===== src/rtl/res4_serial_pkg.sv =====
// res4_serial_pkg: shared definitions for the bit-serial subtractor.
//   RES_DEF_WIDTH : default operand width
//   state_e       : controller states (IDLE / RUN / DONE)
package res4_serial_pkg;

    localparam int RES_DEF_WIDTH = 4;

    typedef enum logic [1:0] {
        ST_IDLE = 2'd0,
        ST_RUN  = 2'd1,
        ST_DONE = 2'd2
    } state_e;

endpackage


===== src/rtl/res1.sv =====
// res1: combinational 1-bit full subtractor, d = a - b - b_in.
//   d     : difference bit
//   b_out : borrow out (1 when a < b + b_in)
//   a     : minuend bit
//   b     : subtrahend bit
//   b_in  : borrow in
module res1 (
    output logic d,
    output logic b_out,
    input  logic a,
    input  logic b,
    input  logic b_in
);

    assign d     = a ^ b ^ b_in;
    // Borrow when a=0,b=1, or when a==b and a borrow is already pending.
    assign b_out = (~a & b) | (~(a ^ b) & b_in);

endmodule


===== src/rtl/res4_serial.sv =====
// res4_serial: bit-serial subtractor D = A - B - b_in (mod 2^WIDTH), LSB first,
// one bit per clock through a single res1 cell.
//   clk, rst_n : clock (rising edge), asynchronous active-low reset
//   start      : request, accepted in IDLE or DONE
//   A, B, b_in : operands, captured on an accepted start
//   busy       : high while the serial run is in progress
//   done       : one-cycle pulse when D/b_out are updated
//   D, b_out   : registered difference and borrow-out
module res4_serial
    import res4_serial_pkg::*;
#(
    parameter int WIDTH = RES_DEF_WIDTH
) (
    input  logic             clk,
    input  logic             rst_n,
    input  logic             start,
    input  logic [WIDTH-1:0] A,
    input  logic [WIDTH-1:0] B,
    input  logic             b_in,
    output logic             busy,
    output logic             done,
    output logic [WIDTH-1:0] D,
    output logic             b_out
);

    localparam int CW = (WIDTH > 1) ? $clog2(WIDTH) : 1;

    state_e           state_q, state_d;
    logic [WIDTH-1:0] a_sh_q, a_sh_d;
    logic [WIDTH-1:0] b_sh_q, b_sh_d;
    logic [WIDTH-1:0] d_sh_q, d_sh_d;
    logic [CW-1:0]    cnt_q, cnt_d;
    logic             br_q, br_d;
    logic [WIDTH-1:0] d_q, d_d;
    logic             b_out_q, b_out_d;
    logic             busy_q, busy_d;
    logic             done_q, done_d;

    logic cell_d, cell_bo;

    res1 u_res1 (
        .d     (cell_d),
        .b_out (cell_bo),
        .a     (a_sh_q[0]),
        .b     (b_sh_q[0]),
        .b_in  (br_q)
    );

    always_comb begin
        state_d = state_q;
        a_sh_d  = a_sh_q;
        b_sh_d  = b_sh_q;
        d_sh_d  = d_sh_q;
        cnt_d   = cnt_q;
        br_d    = br_q;
        d_d     = d_q;
        b_out_d = b_out_q;
        unique case (state_q)
            ST_IDLE, ST_DONE: begin
                if (start) begin
                    state_d = ST_RUN;
                    a_sh_d  = A;
                    b_sh_d  = B;
                    br_d    = b_in;
                    cnt_d   = CW'(WIDTH - 1);
                end else begin
                    state_d = ST_IDLE;
                end
            end
            ST_RUN: begin
                a_sh_d = a_sh_q >> 1;
                b_sh_d = b_sh_q >> 1;
                d_sh_d = {cell_d, d_sh_q[WIDTH-1:1]};
                br_d   = cell_bo;
                cnt_d  = cnt_q - CW'(1);
                if (cnt_q == '0) begin
                    // Last bit: publish the shift register including this bit.
                    d_d     = d_sh_d;
                    b_out_d = cell_bo;
                    state_d = ST_DONE;
                end
            end
            default: state_d = ST_IDLE;
        endcase
        // Flags follow the next state so they are registered alongside it.
        busy_d = (state_d == ST_RUN);
        done_d = (state_d == ST_DONE);
    end

    always_ff @(posedge clk or negedge rst_n) begin
        if (!rst_n) begin
            state_q <= ST_IDLE;
            a_sh_q  <= '0;
            b_sh_q  <= '0;
            d_sh_q  <= '0;
            cnt_q   <= '0;
            br_q    <= 1'b0;
            d_q     <= '0;
            b_out_q <= 1'b0;
            busy_q  <= 1'b0;
            done_q  <= 1'b0;
        end else begin
            state_q <= state_d;
            a_sh_q  <= a_sh_d;
            b_sh_q  <= b_sh_d;
            d_sh_q  <= d_sh_d;
            cnt_q   <= cnt_d;
            br_q    <= br_d;
            d_q     <= d_d;
            b_out_q <= b_out_d;
            busy_q  <= busy_d;
            done_q  <= done_d;
        end
    end

    assign busy  = busy_q;
    assign done  = done_q;
    assign D     = d_q;
    assign b_out = b_out_q;

endmodule


===== config.mk =====
export PLATFORM = ihp-sg13g2
export DESIGN_NAME = res4_serial
export DESIGN_NICKNAME = d
export VERILOG_FILES = /design/src/rtl/res4_serial_pkg.sv /design/src/rtl/res1.sv /design/src/rtl/res4_serial.sv
export SDC_FILE = /design/constraint.sdc
export NUM_CORES = 1
export LEC_CHECK = 0
export ABC_AREA = 0
export BUFFER_PORTS_ARGS = -buffer_cell sg13g2_buf_2
export CAP_MARGIN = 20
export CORE_UTILIZATION = 40
export DETAILED_ROUTE_END_ITERATION = 12
export HOLD_SLACK_MARGIN = 0.1
export MAX_ROUTING_LAYER = Metal4
export PLACE_DENSITY_LB_ADDON = 0.25
export REMOVE_ABC_BUFFERS = 1
export SYNTH_ARGS = -nofsm -noshare
export SYNTH_HDL_FRONTEND = slang
export SYNTH_SLANG_ARGS = --single-unit
export TNS_END_PERCENT = 20

===== constraint.sdc =====
create_clock -name clk -period 1.35 [get_ports clk]
set_clock_uncertainty 0.15 [all_clocks]
set_input_delay 0.0675 -clock clk [delete_from_list [all_inputs] [get_ports clk]]
set_output_delay 0.0675 -clock clk [all_outputs]
set_load 0.05 [all_outputs]

==> Word-level counts from Yosys, hierarchy flattened <==
Index checks and enable logic that the tools add are counted.
{ "op_classes": {"add_sub_neg": 1, "n_eq_ne": 5, "mux": 11, "bitwise": 7, "reduce_logical": 6} }
{ "ops": {"columns": ["operator", "n"], "rows": [
  ["case mux 4 bit (2 select lines)", 2],
  ["two-way mux 4 bit", 2],
  ["case mux 2 bit (2 select lines)", 2],
  ["== test 2 x 1 -> 1 bit, second input constant", 2],
  ["== test 2 bit, second input constant", 2],
  ["zero test 2 bit", 2],
  ["two-way mux 2 bit", 2],
  ["AND reduction 2 bit", 2],
  ["AND 1 bit", 2],
  ["two-way mux 1 bit", 2],
  ["inequality test 2 bit, second input constant", 1],
  ["inverter 1 bit", 2],
  ["case mux 1 bit (2 select lines)", 1],
  ["nonzero test 2 bit", 1],
  ["OR reduction 2 bit", 1],
  ["subtractor 2 x 1 -> 2 bit, second input constant", 1],
  ["XOR 1 bit", 2],
  ["OR 1 bit", 1]
]} }
{ "totals": {"reg_bits": 24, "inputBits": 12, "output_inout_bits": 7, "elab_cells": 40} }

==> Logic depth before layout (Yosys ltp) <==
Gate-level depths: netlist (run 1).
{ "depth": {"depth_word": 5, "depth_mapped": 5, "ltp_nobuf": 3} }

==> Cells and area by module <==
A second synthesis (run 1) with hierarchy kept.
{ "unflattened": {"hier_cells": 93, "hier_area_um2": 1810.7} }
{ "modules_own_cells": {"columns": ["mod", "instances", "cells_each", "area_each_um2", "seq_area_each_um2"], "rows": [
  ["res4_serial", 1, 88, 1758.1, 1028.8],
  ["res1", 1, 5, 52.6, 0.0]
]} }

==> Least setup slack after synthesis (run 1) <==
OpenSTA, ideal clock, no wires.
{ "synth_timing": {"path_type": "reg2reg", "startpoint": "register state_q[1]", "endpoint": "register d_q[0], in the netlist D[0]", "setup_time_ns": 0.121, "t_arrival_ns": 0.928, "required_time_ns": 1.079, "path_slack_ns": 0.152, "stages_incl_launch_ff": 6, "n_path_buf": 2, "period_less_slack_ns": 1.198, "cell_sequence": "dfrbpq_1 -> buf_8 -> nand2b_2 -> or3_1 -> buf_4 -> mux2_1"} }
{ "synth_between": {"elab_chain_len": 2} }
{ "synth_lines": {"columns": ["element", "line", "rtl"], "rows": [
  ["start, declared", "res4_serial.sv:28", "state_e state_q, state_d;"],
  ["start signal, assigned", "res4_serial.sv:103", "state_q <= state_d;"],
  ["== test 2 x 1 -> 1 bit", "res4_serial.sv:58", "unique case (state_q)"],
  ["AND reduction 2 bit (no source line)", null, null],
  ["end signal, assigned", "res4_serial.sv:98", "d_q <= '0;"],
  ["end signal, assigned", "res4_serial.sv:109", "d_q <= d_d;"],
  ["end, declared", "res4_serial.sv:34", "logic [WIDTH-1:0] d_q, d_d;"]
]} }
No other way between the ends.
A chain may end at the register's enable or synchronous reset.

==> Worst setup path after layout (run 1) <==
{ "layout_timing": {"startpoint": "input port start", "endpoint": "register a_sh_q[1]"} }
{ "layout_between": {"elab_chain_len": 2} }
{ "layout_lines": {"columns": ["element", "line", "rtl"], "rows": [
  ["start, declared", "res4_serial.sv:16", "input logic start,"],
  ["inequality test 2 bit (no source line)", null, null],
  ["AND reduction 2 bit (no source line)", null, null],
  ["end signal, assigned", "res4_serial.sv:104", "a_sh_q <= a_sh_d;"],
  ["end, declared", "res4_serial.sv:29", "logic [WIDTH-1:0] a_sh_q, a_sh_d;"]
]} }
No other way between the ends.

==> key figures, run 1 <==
Global route
  • Final global-route overflow total: 0
  • Vias in the first global route: 846
  • Gr usage total: just over 6%
  • Pin count of the biggest net entering global routing: 9
  • First-pass GRT wire length: approximately 5 mm
  • Number of antenna violations at the first check in global routing: 0

Power
  • Net switching power: 0.772 mW
  • Proportion of power drawn by the clock network: about 8.5%
  • Internal power consumption: approximately 1.8 mW
  • Pwr/cell area: 1100 mW/mm^2
  • Worst-case vdd ir drop: around 7.5 mV
  • Switching Fraction: between 30 and 40%
  • Register share of total power: a little under three fifths
  • Leakage Power: 143 nW
  • Share of total power in combinational logic: a little over a third

Final layout
  • Area delta synth->final: 22.6%
  • Share of final-layout standard cells stronger than drive strength 1: 17.6%
  • Cell Count, Final, Fillers Out: 142
  • Final core utilization: 53.0%
  • Final antenna diode count: 0
  • Layout net count: 153
  • Commonest cells after routing, fill and taps aside: buf_2 (24), dfrbpq_1 (21), o21ai_1 (17)
  • Most common cell after layout, fill and taps aside: buf_2

Die
  • Vertical die dimension: between 100 and 150 um
  • Placeable core area: 0.00438 mm^2
  • Total Die Area: roughly 0.011 mm^2
  • Number of placement rows: 17
  • Ports placed on the boundary: 19
  • Tap cell count: 0
  • Initial core utilization: 43.2%
  • Die width: 104 um

Worst setup path
  • Worst-path maximum fanout: 8
  • Launch instance of the worst register-to-register path: a_sh_q[3]
  • Critical path class: primary input to flop
  • Cell depth of the worst flop-to-flop path: 4
  • Critical Path Start Type: primary input
  • Launching element of the worst setup path: start
  • Endpoint class of the critical path: flop
  • Crit path arrival time: 1.19 ns
  • Critical Path RT: about 1.3 ns

Clock network
  • Clock root buffer: buf_2
  • H-tree levels: 2
  • # clock sinks: 21
  • Worst skew pair latency: 0.20 ns
  • TritonCTS clock tree: done
  • Clock transition at the registers of the reported paths: 0.07 ns
  • Maximum root-to-sink buffer count: 2
  • Number of buffers added by the clock tree synthesis step: 5
  • Number of buffers inserted to repair setup after CTS: 0

Timing
  • Final count of negative-setup-slack endpoints: 0
  • Post-route setup TNS: 0 ns
  • Max transition margin: 91.1%
  • Final setup margin: 0.0995 ns
  • Unrepaired setup endpoints after global routing: false
  • Final hold vios: 0
  • Maximum clock frequency: 800 MHz
  • Pins Over Slew Limit: 0
  • Number of max-fanout violations in the final report: 0
  • Post-route minimum period: 1.25 ns
  • Final Cycle Share: 92.6%
  • Slew at the pin with the worst max-slew slack: 0.223 ns

Synth
  • Number of synthesized register bits: 21
  • Synth Area per Inst: 18.8 um^2
  • Synth unique cells: 18
  • Mapped Cells: 101
  • Post-synthesis cell area: 0.00189 mm^2
  • Number of synthesis warnings: 1
  • Sequential cell area fraction in the yosys report: a little over half

Route
  • Wirelength per Cell: 21.4 um
  • Routed wire length: between 3 and 4 mm
  • Ratio of routed vias to standard cells: 5.54
  • Total via count after detailed routing: 787
  • Remaining routing DRC violations: 0
  • Starting DRT DRC Count: 32
  • Total iterations of the first detailed-routing run: 3
  • DRT antenna net count: 0

Hold path
  • Path type of the worst min-delay path: flop to flop
  • Cells on Worst Hold Path: 1
  • HP Start: cnt_q[1]

Placed design
  • HPWL after detailed placement: approximately 2.2 mm
  • Routability congestion estimate from global placement: 0.632
  • Placed cells: 121
  • PortBufs: 18
  • Placement Setup Slack: 0.264 ns

Run
  • Number of max-cap violations: 0

Outcome
  • Result of the run: finished, final reports clean
-- worst paths after layout --
path                             end  slack (ns)
setup / recovery           a_sh_q[1]         0.1
hold / removal              cnt_q[1]        0.17
setup reg to reg           a_sh_q[3]        0.25
hold reg to reg             cnt_q[1]        0.17
max in group asynchronous  b_sh_q[1]        0.46
min in group asynchronous  a_sh_q[3]        0.31
-- Yosys cell counts (all sizes together) --
cell type   n  area, um^2
dfrbpq     21        1030
o21ai      17         154
mux2       15         272
a21oi       9        81.6
nand2b      9        87.1
buf         8        83.5
nor2        8        58.1
nand2       4        29.0
inv         2        10.9
nand3       2        18.1
nor2b       2        18.1
xnor2       2        29.0
a22oi       1        10.8
or3         1        12.7
-- power by group through the flow --
stage	combinational (mW)	sequential [mW]	clock [mW]
floorplan	0.460	1.60	0
global placement	0.861	1.43	0
detailed placement	0.878	1.44	0
CTS	0.921	1.42	0.222
global route	1.01	1.45	0.253
finish	0.919	1.42	0.217
-- flip-flops by register name, summed over array words and instances, names as in the netlist --
register	count
b_out	1
D	4
d_sh_q	3
state_q	2
br_q	1
a_sh_q	4
b_sh_q	4
cnt_q	2
-- cell families (layout without fill, tap and decap cells) --
kind of cell	Yosys count	in the layout	synth area share, %
flip-flops	21	21	54.3
multiplexers	15	15	14.4
buffers and inverters	10	51	4.98
AND/OR/NAND/NOR	26	26	11.8
XOR/XNOR	2	2	1.53
AO/OA/AOI/OAI	27	27	13.0
-- cell type report --
cell class                 instances  area, um^2
clock inverter                     3        16.3
multi-input combinational         70         771
clock buffer                       5        45.4
sequential                        21        1030
fill                             253        2060
timing repair buffer              41         450
inverter                           2        10.9
-- per-layer routing --
metal / vias to the layer above / GRT usage (%) / routed length, um
Metal4: 0 / 0 / 37
Metal5: - / - / 0
Metal2: 341 / 11.6 / 1670
Metal3: 6 / 6.66 / 1340
Metal1: 440 / - / -
-- worst max-delay path: stages --
cell	delay (ns)
dlygate4sd3_1	0.34
buf_2	0.13
mux2_1	0.18
dlygate4sd3_1	0.38
nor2_1	0.06
a21oi_1	0.03
-- timing repair --
| item | 4_1_cts | 5_1_grt |
|---|---|---|
| hold buffers | 13 | 0 |
| endpoints found under the hold margin | 16 | 0 |
| setup endpoints to repair | 0 | 1 |
| resized for setup | 0 | 1 |
-- stage by stage --
step / hold WS [ns] / cell area (um^2) / power, mW
after detailed placement: 0.138 / 2050 / 2.32
after global routing: 0.187 / 2320 / 2.71
after global placement: 0.133 / 2050 / 2.29
after CTS: 0.177 / 2320 / 2.57
after floorplan: 0.0145 / 1810 / 2.06
final: 0.172 / 2320 / 2.56
Power figures use the tool's default switching activity.
==> inputs of run 2 (changes only) <==
- ABC_AREA: 0 -> 1
- CORE_AREA: default -> 18 18 81 84
- CORE_UTILIZATION: 40 -> default
- DIE_AREA: default -> 0 0 99 102
==> run 2 against run 1 <==
Against the previous run:
- final cell count rose by 9.9%
- global-route usage rose by 0.064 points
- count of clock-buffer cells in the layout did not move
- register-to-register slack got worse by 0.06 ns
- sequential cell count did not move
- highest routed layer unchanged
- critical path type unchanged
- design area fell by 1.7%
==> key figures, run 2 <==
Timing
  • Pins Over Slew Limit: 0 (unchanged)
  • Post-route setup TNS: 0 ns (unchanged)
  • Unrepaired setup endpoints after global routing: false
  • Post-route minimum period: 1.19 ns (-0.0573 ns)
  • Slew at the pin with the worst max-slew slack: 0.243 ns (+0.0209 ns)
  • Final Cycle Share: 88.4% (-4.2 points)
  • Maximum clock frequency: 838 MHz (+4.8%)
  • Final count of negative-setup-slack endpoints: 0 (unchanged)
  • Final setup margin: 0.157 ns (+0.0573 ns)
  • Max transition margin: 90.3% (-0.83 points)
  • Final hold vios: 0 (unchanged)
  • Number of max-fanout violations in the final report: 0 (unchanged)

Power
  • Pwr/cell area: 1110 mW/mm^2 (+0.77%)
  • Worst-case vdd ir drop: 7.13 mV (-5.2%)
  • Leakage Power: 121 nW (-15%)
  • Overall power consumption: 2.53 mW (-0.96%)

Placed design
  • PortBufs: 18 (unchanged)
  • Placed cells: 135 (+12%)
  • Placement Setup Slack: 0.239 ns (-0.0246 ns)
  • HPWL after detailed placement: 2.21 mm (-1.1%)
  • Routability congestion estimate from global placement: 0.579 (-8.4%)

Worst setup path
  • Crit path largest cell delay: 0.39 ns (about the same)
  • Most common cell type on the critical path: dlygate4sd3_1
  • Critical path class: primary input to flop
  • Buffers plus inverters on the worst setup path: 4 (+1)
  • Launching element of the worst setup path: start
  • Cell depth of the worst flop-to-flop path: 6 (+2)
  • Reg2reg end: a_sh_q[3]
  • Crit path arrival time: 1.12 ns (-0.07 ns)
  • Critical Path Start Type: primary input
  • Endpoint class of the critical path: flop
  • Cells traversed along the worst timing path: dlygate4sd3_1, buf_2, nand2_2, inv_1, nand2_1, dlygate4sd3_1, o21ai_1
  • Delay-heaviest family, CP: buffers and inverters
  • R2r setup slk: 0.19 ns (-0.06 ns)
  • Worst-path maximum fanout: 3 (-5)
  • CP max-delay cell: dlygate4sd3_1
  • Launch instance of the worst register-to-register path: state_q[0]
  • Critical Path RT: 1.27 ns (-0.02 ns)

Final layout
  • Final antenna diode count: 0 (unchanged)
  • Layout net count: 167 (+9.2%)
  • Final core utilization: 56.9% (+3.9 points)
  • Cell Count, Final, Fillers Out: 156 (+9.9%)
  • Most common cell after layout, fill and taps aside: nand2_1
  • Area delta synth->final: 24.6%
  • Commonest cells after routing, fill and taps aside: nand2_1 (25), buf_2 (23), dfrbpq_1 (21)
  • Number of filler instances in the final layout: 233 (-7.9%)
  • Share of final-layout standard cells stronger than drive strength 1: 25.6% (+8.0 points)

Synth
  • Sequential cell area fraction in the yosys report: 56.1% (+1.8 points)
  • Top cell type's share of synthesized area: 56.1% (+1.8 points)
  • Number of synthesis warnings: 1 (unchanged)
  • Synth unique cells: 17 (-1)
  • Top area cells in the synthesized netlist: dfrbpq_1 (56%), nand2_1 (9.9%), o21ai_1 (6.4%)
  • Predominant post-synthesis flop cell: dfrbpq_1
  • Number of synthesized register bits: 21 (unchanged)
  • Synth area leader: dfrbpq_1
  • Post-synthesis cell area: 0.00183 mm^2 (-3.3%)
  • Mapped Cells: 112 (+11%)
  • Leading cell type by number of instances after synthesis: nand2_1
  • Synth Area per Inst: 16.4 um^2 (-13%)
  • Leading post-synthesis cells by instance count: nand2_1 (25), dfrbpq_1 (21), inv_1 (15), o21ai_1 (13)

Die
  • Total Die Area: 0.0101 mm^2 (-6.3%)
  • Number of placement rows: 17 (unchanged)
  • Tap cell count: 0 (unchanged)
  • Initial core utilization: 45.7% (+2.5 points)
  • Vertical die dimension: 102 um (-1.7%)
  • Ports placed on the boundary: 19 (unchanged)
  • Placeable core area: 0.00401 mm^2 (-8.5%)
  • Die width: 99 um (-4.6%)

Clock network
  • # hold bufs at CTS: 13 (unchanged)
  • Clock root buffer: buf_2
  • Clock transition at the registers of the reported paths: 0.07 ns (about the same)
  • Number of gates given a new drive strength after cts: 0 (unchanged)
  • H-tree levels: 2 (unchanged)
  • Worst skew pair latency: 0.20 ns (about the same)
  • Number of buffers inserted to repair setup after CTS: 0 (unchanged)
  • Number of buffers added by the clock tree synthesis step: 5 (unchanged)
  • Maximum root-to-sink buffer count: 2 (unchanged)
  • # clock sinks: 21 (unchanged)
  • TritonCTS clock tree: done

Route
  • DRT antenna net count: 0 (unchanged)
  • Total via count after detailed routing: 813 (+3.3%)
  • Ratio of routed vias to standard cells: 5.21 (-6.0%)
  • Starting DRT DRC Count: 51 (+59%)
  • Total iterations of the first detailed-routing run: 4 (+1)
  • Routed wire length: 2.91 mm (-4.2%)
  • Remaining routing DRC violations: 0 (unchanged)
  • Wirelength per Cell: 18.7 um (-13%)

Global route
  • First-pass GRT wire length: 4.92 mm (-2.0%)
  • Pin count of the biggest net entering global routing: 9 (unchanged)
  • Gr usage total: 6.21% (+0.064 points)
  • Vias in the first global route: 831 (-1.8%)
  • Number of antenna violations at the first check in global routing: 0 (unchanged)
  • Final global-route overflow total: 0 (unchanged)

Hold path
  • HP Start: d_sh_q[1]
  • Cells on Worst Hold Path: 2 (+1)
  • Path type of the worst min-delay path: flop to flop
  • Endpoint with the worst hold slack: D[0]

Outcome
  • Result of the run: finished, final reports clean

Run
  • Number of max-cap violations: 0 (unchanged)
## run 2: cell types whose count changed in the layout (fill, tap and decap cells not counted), moves of 2 or more
cell	change
nand2_1	+21
nor2b_1	-2
buf_1	-2
nor2_1	-6
mux2_1	-15
a21oi_2	+3
inv_1	+13
nand3_1	+5
nand2_2	+6
a21oi_1	-7
nor2_2	+4
o21ai_1	-4
## run 2: layout make-up
cell class                      instances  area [um^2]  area share, %
Clock inverter                          3         16.3          0.715
Timing Repair Buffer                   39          450           19.7
Inverter                               17         99.8           4.37
Clock buffer                            5         45.4           1.99
Multi-Input combinational cell         71          642           28.1
Sequential cell                        21         1030           45.1
## run 2: kinds of logic (layout without fill, tap and decap cells)
logic type	count (synthesis)	count (layout)	share of synthesized area [%]
AO/OA/AOI/OAI	18	18	9.80
buffers and inverters	20	64	8.81
AND/OR/NAND/NOR	52	52	24.5
flip-flops	21	21	56.1
XOR/XNOR	1	1	0.792
## run 2: per-stage QoR
stage,hold slack [ns],instance area (um^2)
after global routing,0.176,2280
after detailed placement,0.0966,2010
after floorplan,0.0145,1770
after CTS,0.157,2280
after global placement,0.0853,2010
final,0.158,2280
## run 2: worst min-delay path, delay by kind of cell, from the launching register on
| kind | cells | cell delay (ns) |
|---|---|---|
| compound gates | 1 | 0.04 |
| flops | 1 | 0.20 |
| simple gates | 1 | 0.04 |
## run 2: layer usage
layer | wire length (um) | vias to the layer above | GRT usage (%)
Metal4 | 26 | 0 | 0
Metal2 | 1670 | 354 | 12.2
Metal5 | 0 | - | -
Metal3 | 1220 | 8 | 6.35
Metal1 | - | 451 | -
## run 2: how the worst max path moves through the flow
stage	to	slack, ns	cells after the start
2_1_floorplan	D[3]	0.02	5
3_3_place_gp	b_sh_q[1]	0.30	6
3_5_place_dp	D[3]	0.24	7
4_1_cts	a_sh_q[3]	0.17	7
5_1_grt	b_sh_q[3]	0.13	6
6_report	a_sh_q[3]	0.16	7
## run 2: where the power goes
group / switching [mW] / internal (mW)
combinational: 0.614 / 0.348
sequential: 0.103 / 1.25
clock: 0.135 / 0.0807
